--- src/rtl/ledstrip_pkg.sv ---
// ============================================================================
// Module   : ledstrip_pkg
// Brief    : Shared pixel width, scheduler state encoding and dimming helper.
// Revision : 1.0
// ============================================================================
`default_nettype none

package ledstrip_pkg;

  localparam int c_PIX_W = 24;

  localparam logic [2:0] c_ST_IDLE         = 3'd0;
  localparam logic [2:0] c_ST_FETCH        = 3'd1;
  localparam logic [2:0] c_ST_CAPTURE      = 3'd2;
  localparam logic [2:0] c_ST_WAIT_READY   = 3'd3;
  localparam logic [2:0] c_ST_WAIT_STARTED = 3'd4;

  typedef enum logic [2:0] {
    IDLE         = c_ST_IDLE,
    FETCH        = c_ST_FETCH,
    CAPTURE      = c_ST_CAPTURE,
    WAIT_READY   = c_ST_WAIT_READY,
    WAIT_STARTED = c_ST_WAIT_STARTED
  } state_e;

  // Each GRB channel is shifted on its own so no bits bleed between channels.
  function automatic logic [c_PIX_W-1:0] dim_pixel(input logic [c_PIX_W-1:0] px,
                                                   input logic [1:0]         shift);
    logic [7:0] g;
    logic [7:0] r;
    logic [7:0] b;
    g = px[23:16] >> shift;
    r = px[15:8]  >> shift;
    b = px[7:0]   >> shift;
    return {g, r, b};
  endfunction

endpackage

`default_nettype wire

--- src/rtl/refresh_timer.sv ---
// ============================================================================
// Module   : refresh_timer
// Brief    : Periodic frame trigger counter with a one-deep pending flag.
// Revision : 1.0
// ============================================================================
`default_nettype none

module refresh_timer #(
  parameter int REFRESH_DIV = 65536
) (
  input  logic clk,
  input  logic rst_n,
  input  logic enable_i,
  input  logic force_i,
  input  logic consume_i,
  output logic pending_o
);

  localparam int              c_TW   = (REFRESH_DIV > 1) ? $clog2(REFRESH_DIV) : 1;
  localparam logic [c_TW-1:0] c_TMAX = c_TW'(REFRESH_DIV - 1);

  logic [c_TW-1:0] timer_q, timer_d;
  logic            pending_q, pending_d;
  logic            w_wrap;

  always_comb begin
    w_wrap    = enable_i && (timer_q == c_TMAX);
    timer_d   = '0;
    if (enable_i && !w_wrap) begin
      timer_d = timer_q + 1'b1;
    end
    pending_d = pending_q;
    if (consume_i) begin
      pending_d = 1'b0;
    end
    // A new trigger in the consume cycle wins so it is not lost.
    if (w_wrap || force_i) begin
      pending_d = 1'b1;
    end
  end

  always_ff @(posedge clk or negedge rst_n) begin
    if (!rst_n) begin
      timer_q   <= '0;
      pending_q <= 1'b0;
    end else begin
      timer_q   <= timer_d;
      pending_q <= pending_d;
    end
  end

  assign pending_o = pending_q;

endmodule

`default_nettype wire

--- src/rtl/frame_scheduler.sv ---
// ============================================================================
// Module   : frame_scheduler
// Brief    : Fetches NUM_LEDS pixels per frame and hands them to a strip driver.
//            Define FRAME_SCHEDULER_BRIGHTNESS_EN to enable per-channel dimming.
// Revision : 1.0
// ============================================================================
`default_nettype none

module frame_scheduler
  import ledstrip_pkg::*;
#(
  parameter int NUM_LEDS    = 140,
  parameter int REFRESH_DIV = 65536
) (
  input  logic                        clk,
  input  logic                        rst_n,
  input  logic                        enable,
  input  logic                        force_refresh,
  output logic                        pix_req,
  output logic [$clog2(NUM_LEDS)-1:0] pix_addr,
  input  logic [c_PIX_W-1:0]          pix_data,
  output logic [c_PIX_W-1:0]          led_data,
  output logic                        led_valid,
  output logic                        led_latch,
  input  logic                        led_ready,
  input  logic [1:0]                  brightness,
  output logic                        frame_busy,
  output logic                        frame_done
);

  localparam int              c_AW   = $clog2(NUM_LEDS);
  localparam logic [c_AW-1:0] c_LAST = c_AW'(NUM_LEDS - 1);

  state_e             state_q, state_d;
  logic [c_AW-1:0]    idx_q, idx_d;
  logic [c_PIX_W-1:0] led_data_q, led_data_d;
  logic               done_q, done_d;
  logic               w_pending;
  logic               w_consume;
  logic [c_PIX_W-1:0] w_pix_word;

  refresh_timer #(
    .REFRESH_DIV (REFRESH_DIV)
  ) u_refresh_timer (
    .clk       (clk),
    .rst_n     (rst_n),
    .enable_i  (enable),
    .force_i   (force_refresh),
    .consume_i (w_consume),
    .pending_o (w_pending)
  );

`ifdef FRAME_SCHEDULER_BRIGHTNESS_EN
  assign w_pix_word = dim_pixel(pix_data, brightness);
`else
  logic w_unused_brightness;
  assign w_unused_brightness = ^brightness;
  assign w_pix_word          = pix_data;
`endif

  always_comb begin
    state_d    = state_q;
    idx_d      = idx_q;
    led_data_d = led_data_q;
    done_d     = 1'b0;
    w_consume  = 1'b0;
    case (state_q)
      IDLE: begin
        if (w_pending) begin
          w_consume = 1'b1;
          idx_d     = '0;
          state_d   = FETCH;
        end
      end
      FETCH: begin
        state_d = CAPTURE;
      end
      CAPTURE: begin
        led_data_d = w_pix_word;
        state_d    = WAIT_READY;
      end
      WAIT_READY: begin
        if (led_ready) begin
          state_d = WAIT_STARTED;
        end
      end
      WAIT_STARTED: begin
        // Driver dropping ready means it has taken the word.
        if (!led_ready) begin
          if (idx_q == c_LAST) begin
            state_d = IDLE;
            done_d  = 1'b1;
          end else begin
            idx_d   = idx_q + 1'b1;
            state_d = FETCH;
          end
        end
      end
      default: begin
        state_d = IDLE;
      end
    endcase
  end

  always_ff @(posedge clk or negedge rst_n) begin
    if (!rst_n) begin
      state_q    <= IDLE;
      idx_q      <= '0;
      led_data_q <= '0;
      done_q     <= 1'b0;
    end else begin
      state_q    <= state_d;
      idx_q      <= idx_d;
      led_data_q <= led_data_d;
      done_q     <= done_d;
    end
  end

  assign pix_req    = (state_q == FETCH);
  assign pix_addr   = idx_q;
  assign led_data   = led_data_q;
  assign led_valid  = (state_q == WAIT_STARTED);
  assign led_latch  = led_valid && (idx_q == c_LAST);
  assign frame_busy = (state_q != IDLE);
  assign frame_done = done_q;

endmodule

`default_nettype wire

--- config.mk ---
export PLATFORM = ihp-sg13g2
export DESIGN_NAME = frame_scheduler
export DESIGN_NICKNAME = d
export VERILOG_FILES = /design/src/rtl/ledstrip_pkg.sv /design/src/rtl/refresh_timer.sv /design/src/rtl/frame_scheduler.sv
export SDC_FILE = /design/constraint.sdc
export NUM_CORES = 1
export LEC_CHECK = 0
export BUFFER_PORTS_ARGS = -buffer_cell sg13g2_buf_4
export CORE_MARGIN = 25
export CORE_UTILIZATION = 46
export DETAILED_ROUTE_END_ITERATION = 7
export GPL_TIMING_DRIVEN = 0
export PLACE_DENSITY = 0.85
export SLEW_MARGIN = 20
export SYNTH_ARGS = -nofsm -noshare
export SYNTH_HDL_FRONTEND = slang
export SYNTH_HIERARCHICAL = 1
export SYNTH_SLANG_ARGS = --single-unit
--- constraint.sdc ---
create_clock -name clk -period 1.1 [get_ports clk]
set_input_delay 0.055 -clock clk [delete_from_list [all_inputs] [get_ports clk]]
set_output_delay 0.055 -clock clk [all_outputs]
set_load 0.05 [all_outputs]
# Word level (Yosys, flattened, before mapping)
# Cells that the tools add are included.
# op_classes
reduce_logical,11
n_eq_ne,10
n_addsub,2
muxes,17
# op_table
operator,count
2-to-1 mux 8 bit,3
adder 16 x 1 -> 16 bit (second input constant),1
equality test 16 bit (second input constant),1
2-to-1 mux 16 bit,1
one-hot mux 8 bit (2 select lines),1
one-hot mux 3 bit (5 select lines),1
2-to-1 mux 3 bit,3
adder 8 x 1 -> 8 bit (second input constant),1
equality test 8 bit (second input constant),1
2-to-1 mux 1 bit,8
equality test 3 x 2 -> 1 bit (second input constant),2
!= test 2 bit (second input constant),3
AND reduction 4 bit,1
nonzero test 2 bit,2
equality test 3 x 1 -> 1 bit (second input constant),1
equality test 3 bit (second input constant),1
logical AND 1 bit,3
zero test 3 bit,1
AND reduction 3 bit,1
nonzero test 3 bit,1
!= test 2 x 1 -> 1 bit (second input constant),1
zero test 1 bit,1
logical OR 1 bit,1
# word_totals
out_inout_bits,37
word_cells,46
regBits,53
input_bits,31

# Depth between registers and ports, before layout
# Gate-level depths: netlist of run 1.
# depth
ltp_word,5
mapped_depth,7
mapped_depth_nobuf,5

# By module
# Netlist of run 1, hierarchy kept.
# by_module_without_submodules
module,n_inst,cells_each,area_per_inst_um2,seq_area_each_um2
frame_scheduler,1,129,2979.2,1763.6
refresh_timer,1,83,1509.6,832.8

# Worst setup path after synthesis of run 1
# Ideal clock, no wire load.
# synth_timing
path_type,reg-to-output
startpoint,register idx_q[0] (netlist: pix_addr[0])
endpoint,output led_latch
path_stages_with_launch,5
setup_slack_ps,-38
path_buffers,1
t_required_ps,1045
arrival_ps,1083
cell_sequence,dfrbpq_1 and2_1 nand4_1 buf_2 nor2_1
# synth_via
elab_chain_cells,2
# synth_lines
item,line_no,rtl
start: declaration,frame_scheduler.sv:35,"logic [c_AW-1:0] idx_q, idx_d;"
start signal: assignment,frame_scheduler.sv:113,idx_q <= idx_d;
equality test 8 bit,frame_scheduler.sv:123,assign led_latch = led_valid && (idx_q == c_LAST);
logical AND 1 bit,frame_scheduler.sv:123,
end: declaration,frame_scheduler.sv:24,"output logic led_latch,"
# Every way passes these cells.

# Final worst setup path of run 1
# layout_timing
startpoint,register idx_q[7] (netlist: pix_addr[7])
endpoint,register idx_q[6] (netlist: pix_addr[6])
# layout_via
elab_chain_cells,3
# layout_lines
item,line_no,rtl
equality test 8 bit,frame_scheduler.sv:90,if (idx_q == c_LAST) begin
!= test 2 bit (no line),n/a,
AND reduction 4 bit (no line),n/a,
# Every way passes these cells.
# A chain may end at the register's enable or synchronous reset.

==> metrics.yaml, run 1 <==
min_from: "pix_data[1]"
required_ns: 1.22
antenna_left: 0
outcome: "finished with violations"
cap_violations: 0
path_depth: 9
ys_ff_latch: 53
vias_per_cell: 5.539
syn_area_um2: 4489
final_common_cell: "buf_4"
grt_start_max_net_pins: 9
yosysSeqAreaShare_pct: 57.84
irDropWorstVdd_mv: 11.20
yosysTopAreaCellShare_pct: 57.84
endpoint_kind: "flop"
critPathMaxFanout: 4
numCtsBuffers: 9
pwr-share-comb_pct: 41.2
seqPwrFrac_pct: 48.8
first_iter_violations: 81
crit_family: "buffers and inverters"
path_clk_slew_ns: 0.05
area_growth_pct: 43.78
nets: 390
holdPathStages: 2
num-fill-cells: 404
ios: 68
clock-sinks: 53
cellInternalPower_mw: 5.122
cts_root_buf: "buf_4"
grt_pass1_vias: 1952
ff2ff_setup_slack_ns: -0.02
yosys_warnings: 4
fin_util_pct: 69.75
fin_worst_skew_ns: 0.006062
n_antenna_cell: 0
period_needed_ns: 1.119
fin_crit_sh_pct: 101.7
pwr-share-clk_pct: 10.0
r2r_end: "pix_addr[6]"
cts_tree: "done"
rr_startpoint: "pix_addr[7]"
cp-start-kind: "flop"
drv_fanout: 0
powerDensity_nw_per_um2: 1124
critPathMaxStageDelay_ns: 0.21
synth_nets: 243
synth_flop_cell: "dfrbpq_1"
rr_worst_depth: 9
drv_slew: 0
grt_usage_pct: 5.580
hold_viol_final: 0
postSynthCellCount: 212
gp_congestion: 0.5203
antenna_found_initial: 0
start_util_pct: 48.51
leakagePower_nw: 232.8
synth_top_area_cell: "dfrbpq_1"
worst_path_max_delay_cell: "dfrbpq_2"
crit_start: "pix_addr[7]"
crit_type: "flop to flop"
max_freq_ghz: 0.8936
hold_class: "input pin to flop"
route.vias.total: 1994
nWellTaps: 0
drive_above_1_share_pct: 35.00
wl_per_cell_um: 26.99
drc_errors: 0
coreArea_um2: 9253
whs_ns: 0.02133
switching_power_mw: 2.132
failed_checks: "negative setup slack"
grt_pass1_wl_mm: 13.53
synth.distinct_cells: 33
setup_violations: 2
dp_hpwl_mm: 6.751
firstDrtPassIters: 4
yosys-top-cells-area: "dfrbpq_1, mux2_1, nor2_1"
crit_arrival_ns: 1.24
die_w_um: 148.8
postSynthAreaPerCell_um2: 21.17
portBuffers: 65
min_to: "led_data[1]"
wl_mm: 9.716
p_sw_share_pct: 29.39
cts-htree-levels: 3
grt_overflow_total: 0
slew_headroom_pct: 90.76
fp.dieH_um: 148.8
cp.buffers_inverters: 4
crit_chain: "nor2b_2 -> nand4_1 -> buf_2 -> buf_8 -> buf_1 -> buf_1 -> nand4_1 -> xor2_1 -> nor2_1"
ctsLongestPathBuffers: 2
fin_setup_tns_ns: -0.02332
rows: 25
clk_latency_ns: 0.23
setup_ws_ns: -0.01908
final_cell_mix: "buf_4, buf_1, dfrbpq_1, nor2_1, mux2_1"
die_area_um2: 22140
grt_setup_unrepaired: "true"
worstMarginPinSlew_ns: 0.2318
stage by stage:
step / std cells / power, mW / worst slack, ns / cell area [um2]
global route: 360 / 7.561 / -0.09791 / 6454
global placement: 277 / 6.169 / -0.1084 / 5438
finish: 360 / 7.254 / -0.01908 / 6454
CTS: 323 / 7.192 / -0.01109 / 6004
floorplan: 212 / 5.318 / 0.008847 / 4494
detailed placement: 293 / 6.269 / -0.3953 / 5554
synthesized netlist by cell type (all sizes together), types with 4 or more instances:
| cell | count |
|---|---|
| buf | 8 |
| xor2 | 7 |
| nor2 | 27 |
| a21oi | 5 |
| nand2 | 8 |
| nand4 | 8 |
| nand3 | 8 |
| dfrbpq | 53 |
| nor3 | 11 |
| mux2 | 25 |
| inv | 10 |
| xnor2 | 12 |
| o21ai | 4 |
| and2 | 6 |
power by group through the flow:
stage	Clock (mW)	Combinational, mW	Sequential, mW
CTS	0.737	2.92	3.53
global route	0.813	3.16	3.59
detailed placement	0	2.70	3.57
global placement	0	2.62	3.55
floorplan	0	1.06	4.26
finish	0.726	2.99	3.54
routing by layer:
metal,wire [um],GRT usage (%),vias up
Metal1,-,-,1065
Metal5,0,0,-
Metal3,3780,8.082,43
Metal2,5705,15.07,886
Metal4,231,0,0
cells by family (layout without fill, tap and decap cells):
logic type	Yosys count	after routing	synth area share, %
muxes	25	25	10.11
DFF	53	53	57.84
buffers and inverters	18	166	5.376
and+or+nand+nor	85	85	17.66
xor gates and xnor gates	19	19	6.144
AOI/OAI and AO/OA	12	12	2.870
flip-flops by register name, summed over array words and instances (netlist names):
signal                     count
led_data                      24
frame_done                     1
u_refresh_timer/pending_o      1
u_refresh_timer/timer_q       16
pix_addr                       8
state_q                        3
how the worst max path moves through the flow:
stage / slack (ns) / endpoint
after floorplan: 0.009 / pix_addr[7]
after global placement: -0.11 / u_refresh_timer/timer_q[0]
after detailed placement: -0.40 / u_refresh_timer/timer_q[10]
after CTS: -0.01 / led_latch
after global routing: -0.1 / led_latch
final: -0.02 / pix_addr[6]
repair_timing:
action                                  CTS  global route
endpoints found under the setup margin   51            32
endpoints found under the hold margin     3            17
setup buffers                            17            21
gates resized for setup                  33            16
pin swaps                                14            16
hold buffers                              2            17
area by class of cell:
| cell class | instances | area [um2] | share of cell area [%] |
|---|---|---|---|
| clock inverters | 3 | 16.33 | 0.2530 |
| clock buffers | 9 | 130.6 | 2.024 |
| inverters | 10 | 54.43 | 0.8434 |
| repair buffers | 138 | 1814 | 28.11 |
| flip-flops and latches | 53 | 2629 | 40.74 |
| plain buffers | 6 | 117.9 | 1.827 |
| multi-input cells | 141 | 1691 | 26.20 |
worst register-to-register path: stages, from the launching register on:
cell and delay [ns]:
dfrbpq_2 0.21, nor2b_2 0.11, nand4_1 0.14, buf_2 0.12
buf_8 0.08, buf_1 0.08, buf_1 0.07, nand4_1 0.05
xor2_1 0.11, nor2_1 0.04
Power figures use the tool's default switching activity.
==> run 2: changes to the inputs <==
--- a/config.mk
+++ b/config.mk
@@ -6,7 +6,7 @@
 export NUM_CORES = 1
 export LEC_CHECK = 0
 export BUFFER_PORTS_ARGS = -buffer_cell sg13g2_buf_4
-export CORE_MARGIN = 25
+export CORE_MARGIN = 24
 export CORE_UTILIZATION = 46
 export DETAILED_ROUTE_END_ITERATION = 7
 export GPL_TIMING_DRIVEN = 0
==> run 2 against run 1 <==
Compared with the run above:
- the flow still finishes with violations (negative setup slack)
- combinational power decreased by 2%
- critical path type unchanged
- highest routed layer unchanged
- clock power decreased by 3.3%
- largest cell class unchanged
- wire length is 0.87% higher
- register-to-register slack got worse by 0.02 ns
==> metrics.yaml, run 2 (synthesis gave the netlist of run 1 again) <==
outcome: "finished with violations"
failed_checks: "negative setup slack"
hold_class: "input pin to flop"
final_common_cell: "buf_4"
rr_startpoint: "pix_addr[2]"
area_growth_pct: 40.34
cts-htree-levels: 3
required_ns: 1.22
clk_latency_ns: 0.23
irDropWorstVdd_mv: 13.53
final_cells: 348
power_mw: 7.188
drv_fanout: 0
nets: 378
setup_violations: 14
ff2ff_setup_slack_ns: -0.04
final_area_um2: 6300
start_util_pct: 48.27
r2r_end: "pix_addr[6]"
powerDensity_nw_per_um2: 1141
holdPathStages: 2
cts_tree: "done"
leakagePower_nw: 248.9
vias_per_cell: 5.885
grt_overflow_total: 0
rr_worst_depth: 9
drv_slew: 0
slew_headroom_pct: 90.47
dpl_cell_area_um2: 5547
cts_root_buf: "buf_4"
first_iter_violations: 137
final_cell_mix: "buf_4, dfrbpq_1, buf_1, mux2_1, nor2_1"
max_freq_ghz: 0.8777
period_needed_ns: 1.139
clock-sinks: 53
pwr-share-clk_pct: 9.8
hold_viol_final: 0
numCtsBuffers: 9
p_sw_share_pct: 29.33
grt_setup_unrepaired: "true"
crit_arrival_ns: 1.26
route.vias.total: 2048
dp_worst_setup_slack_ns: -0.3706
cap_violations: 0
coreArea_um2: 9299
grt_pass1_wl_mm: 13.74
drc_errors: 0
cp-start-kind: "flop"
gp_congestion: 0.5382
ios: 68
fin_worst_skew_ns: 0.007232
antenna_left: 0
n_antenna_cell: 0
firstDrtPassIters: 4
dp.cells: 292
portBuffers: 65
worstMarginPinSlew_ns: 0.2390
fin_crit_sh_pct: 103.6
dp_hpwl_mm: 6.710
drive_above_1_share_pct: 35.63
min_to: "led_data[6]"
min_from: "pix_data[6]"
nWellTaps: 0
fp.dieH_um: 146.8
setup_ws_ns: -0.03935
antenna_found_initial: 0
wl_mm: 9.801
critPathMaxFanout: 6
wl_per_cell_um: 28.16
seqPwrFrac_pct: 49.4
crit_type: "flop to flop"
switching_power_mw: 2.108
largest_register_ffs: 24
rows: 25
grt_usage_pct: 5.838
path_clk_slew_ns: 0.05
pwr-share-comb_pct: 40.8
die_w_um: 146.8
fin_util_pct: 67.75
die_area_um2: 21550
grt_pass1_vias: 1946
grt_start_max_net_pins: 9
endpoint_kind: "flop"
cellInternalPower_mw: 5.080
ctsLongestPathBuffers: 2
-- run 2: per-stage QoR --
| stage | TNS (ns) | hold slack [ns] |
|---|---|---|
| 6_report | -0.4380 | 0.01640 |
| 4_1_cts | -0.02432 | 0.002879 |
| 3_3_place_gp | -1.313 | 0.2100 |
| 5_1_grt | -1.365 | 0.001985 |
| 2_1_floorplan | 0 | 0.1137 |
| 3_5_place_dp | -10.09 | 0.2159 |
-- run 2: critical path: stages, from the launching register on --
cell,delay [ns]
dfrbpq_2,0.22
nor2_2,0.08
nand4_1,0.17
buf_2,0.13
buf_8,0.08
buf_1,0.08
buf_1,0.07
nand4_1,0.05
xor2_1,0.11
nor2_1,0.04
-- run 2: power groups by stage --
stage / Clock, mW / Sequential [mW] / Combinational [mW]
detailed placement: 0 / 3.56 / 2.70
CTS: 0.719 / 3.54 / 2.89
floorplan: 0 / 4.26 / 1.06
finish: 0.702 / 3.55 / 2.93
global placement: 0 / 3.55 / 2.61
global route: 0.784 / 3.59 / 3.10
-- run 2: worst max-delay path by stage --
stage	startpoint	endpoint	cells past startpoint
3_5_place_dp	state_q[1]	led_data[13]	7
2_1_floorplan	pix_addr[1]	pix_addr[7]	6
5_1_grt	pix_addr[3]	led_latch	6
3_3_place_gp	u_refresh_timer/timer_q[0]	u_refresh_timer/timer_q[0]	5
6_report	pix_addr[2]	pix_addr[6]	9
4_1_cts	pix_addr[1]	led_latch	6
-- run 2: cell type report --
type,count,area (um2)
fill,396,2999
sequential,53,2622
multi-input combinational,141,1680
timing repair buffer,126,1678
clock buffer,9,130.6
buffer,6,117.9
inverter,10,54.43
clock inverter,3,16.33
-- run 2: repair_timing --
action,4_1_cts,5_1_grt
hold endpoints to repair,6,11
setup buffers,15,15
hold buffers,5,11
endpoints found under the setup margin,51,40
pin swaps,10,13
resized for setup,28,17
cloned,0,0
-- run 2: routing by layer --
metal   global-route usage (%)  wire, um  up-vias
Metal1                       -         -     1039
Metal4                 0.08498       248        0
Metal2                   16.15      5848      949
Metal5                       0         0        -
Metal3                   8.093      3705       60
==> run 3: changes to the inputs <==
--- a/config.mk
+++ b/config.mk
@@ -6,11 +6,13 @@
 export NUM_CORES = 1
 export LEC_CHECK = 0
 export BUFFER_PORTS_ARGS = -buffer_cell sg13g2_buf_4
+export CELL_PAD_IN_SITES_DETAIL_PLACEMENT = 1
+export CELL_PAD_IN_SITES_GLOBAL_PLACEMENT = 1
 export CORE_MARGIN = 24
-export CORE_UTILIZATION = 46
+export CORE_UTILIZATION = 39
 export DETAILED_ROUTE_END_ITERATION = 7
 export GPL_TIMING_DRIVEN = 0
-export PLACE_DENSITY = 0.85
+export PLACE_DENSITY = 0.87
 export SLEW_MARGIN = 20
 export SYNTH_ARGS = -nofsm -noshare
 export SYNTH_HDL_FRONTEND = slang
==> run 3 against run 2 <==
Compared with the run above:
- the run still ends with negative setup slack unresolved
- clock power grew 4.3%
- count of clock-buffer cells in the layout stayed put
- worst hold slack gained 0.014 ns
- critical path type unchanged
==> metrics.yaml, run 3 (synthesis gave the netlist of run 1 again) <==
ios: 68
grt_pass1_wl_mm: 15.55
cts_root_buf: "buf_4"
cts-htree-levels: 3
slew_headroom_pct: 89.52
area_growth_pct: 48.54
clk_latency_ns: 0.23
largest_register_ffs: 24
hold_viol_final: 0
failed_checks: "negative setup slack"
portBuffers: 65
nWellTaps: 0
crit_arrival_ns: 1.20
final_cell_mix: "buf_4, buf_1, dfrbpq_1, mux2_1"
cts_tree: "done"
hold_class: "input pin to flop"
coreArea_um2: 10920
setup_violations: 1
whs_ns: 0.03031
drive_above_1_share_pct: 36.27
antenna_found_initial: 0
fin_setup_tns_ns: -0.004565
antenna_left: 0
fin_crit_sh_pct: 100.4
grt_setup_unrepaired: "true"
endpoint_kind: "flop"
numCtsBuffers: 9
gp_congestion: 0.5054
wl_mm: 11.71
grt_overflow_total: 0
max_freq_ghz: 0.9053
irDropWorstVdd_mv: 10.00
crit_chain: "nand4_1 -> buf_2 -> buf_8 -> nor4_2 -> nand3_1 -> o21ai_1"
die_w_um: 155.3
dp_worst_setup_slack_ns: -0.4511
path_clk_slew_ns: 0.05
worst_path_max_delay_cell: "dfrbpq_2"
first_iter_violations: 156
cap_violations: 0
n_antenna_cell: 0
nets: 405
power_mw: 7.364
fin_util_pct: 61.04
outcome: "finished with violations"
final_common_cell: "buf_4"
leakagePower_nw: 284.9
fp.dieH_um: 155.3
die_area_um2: 24110
clock-sinks: 53
cp-start-kind: "flop"
worstMarginPinSlew_ns: 0.2627
critPathMaxStageDelay_ns: 0.23
crit_type: "flop to flop"
powerDensity_nw_per_um2: 1104
drc_errors: 0
vias_per_cell: 5.768
wl_per_cell_um: 31.23
rows: 27
route.vias.total: 2163
grt_pass1_vias: 2143
required_ns: 1.20
drv_fanout: 0
start_util_pct: 41.09
critPathMaxFanout: 4
dp_hpwl_mm: 7.347
ctsLongestPathBuffers: 2
grt_usage_pct: 5.846
firstDrtPassIters: 4
period_needed_ns: 1.105
setup_ws_ns: -0.004565
drv_slew: 0
grt_start_max_net_pins: 9
fin_worst_skew_ns: 0.006772
[run 3: layout make-up]
type / count / area, um2
flip-flops and latches: 53 / 2629
repair buffers: 153 / 2003
multi-input cells: 141 / 1716
inverters: 10 / 54.43
clock inverters: 3 / 16.33
plain buffers: 6 / 117.9
clock buffers: 9 / 130.6
fillers: 672 / 4257
[run 3: layer usage]
| metal | wire length [um] | global-route usage, % |
|---|---|---|
| Metal3 | 4331 | 8.536 |
| Metal2 | 7006 | 15.63 |
| Metal4 | 341 | 0.03789 |
| Metal5 | 34 | 0 |
[run 3: power by group]
group	total (mW)	internal [mW]	switching, mW
Clock	0.732	0.311	0.421
Sequential	3.56	3.34	0.224
Combinational	3.07	1.50	1.57
[run 3: final timing paths]
kind / from / to / slack, ns / cells after the start
worst max-delay path: u_refresh_timer/timer_q[3] / u_refresh_timer/pending_o / -0.005 / 6
worst min-delay path: pix_data[20] / led_data[20] / 0.03 / 2
worst max register to register: u_refresh_timer/timer_q[3] / u_refresh_timer/pending_o / -0.005 / 6
worst min register to register: led_data[23] / led_data[23] / 0.33 / 1
max in group asynchronous: rst_n / led_data[15] / 0.37 / 4
min in group asynchronous: rst_n / state_q[2] / 0.34 / 3
[run 3: what timing repair did]
action	CTS	global route
resized for setup	30	30
hold buffers	13	11
endpoints found under the setup margin	51	37
setup buffers	20	32
pin swaps	15	24
endpoints found under the hold margin	14	11
[run 3: worst max-delay path: cells and delay by family, from the launching register on]
kind,cells,cell delay [ns]
and+or+nand+nor,3,0.43
AOI/OAI and AO/OA,1,0.11
buffers and inverters,2,0.22
DFF,1,0.23
[run 3: per-stage QoR]
stage / cells / instance area, um2
global route: 375 / 6668
global placement: 277 / 5438
detailed placement: 293 / 5554
CTS: 337 / 6194
floorplan: 212 / 4494
finish: 375 / 6668
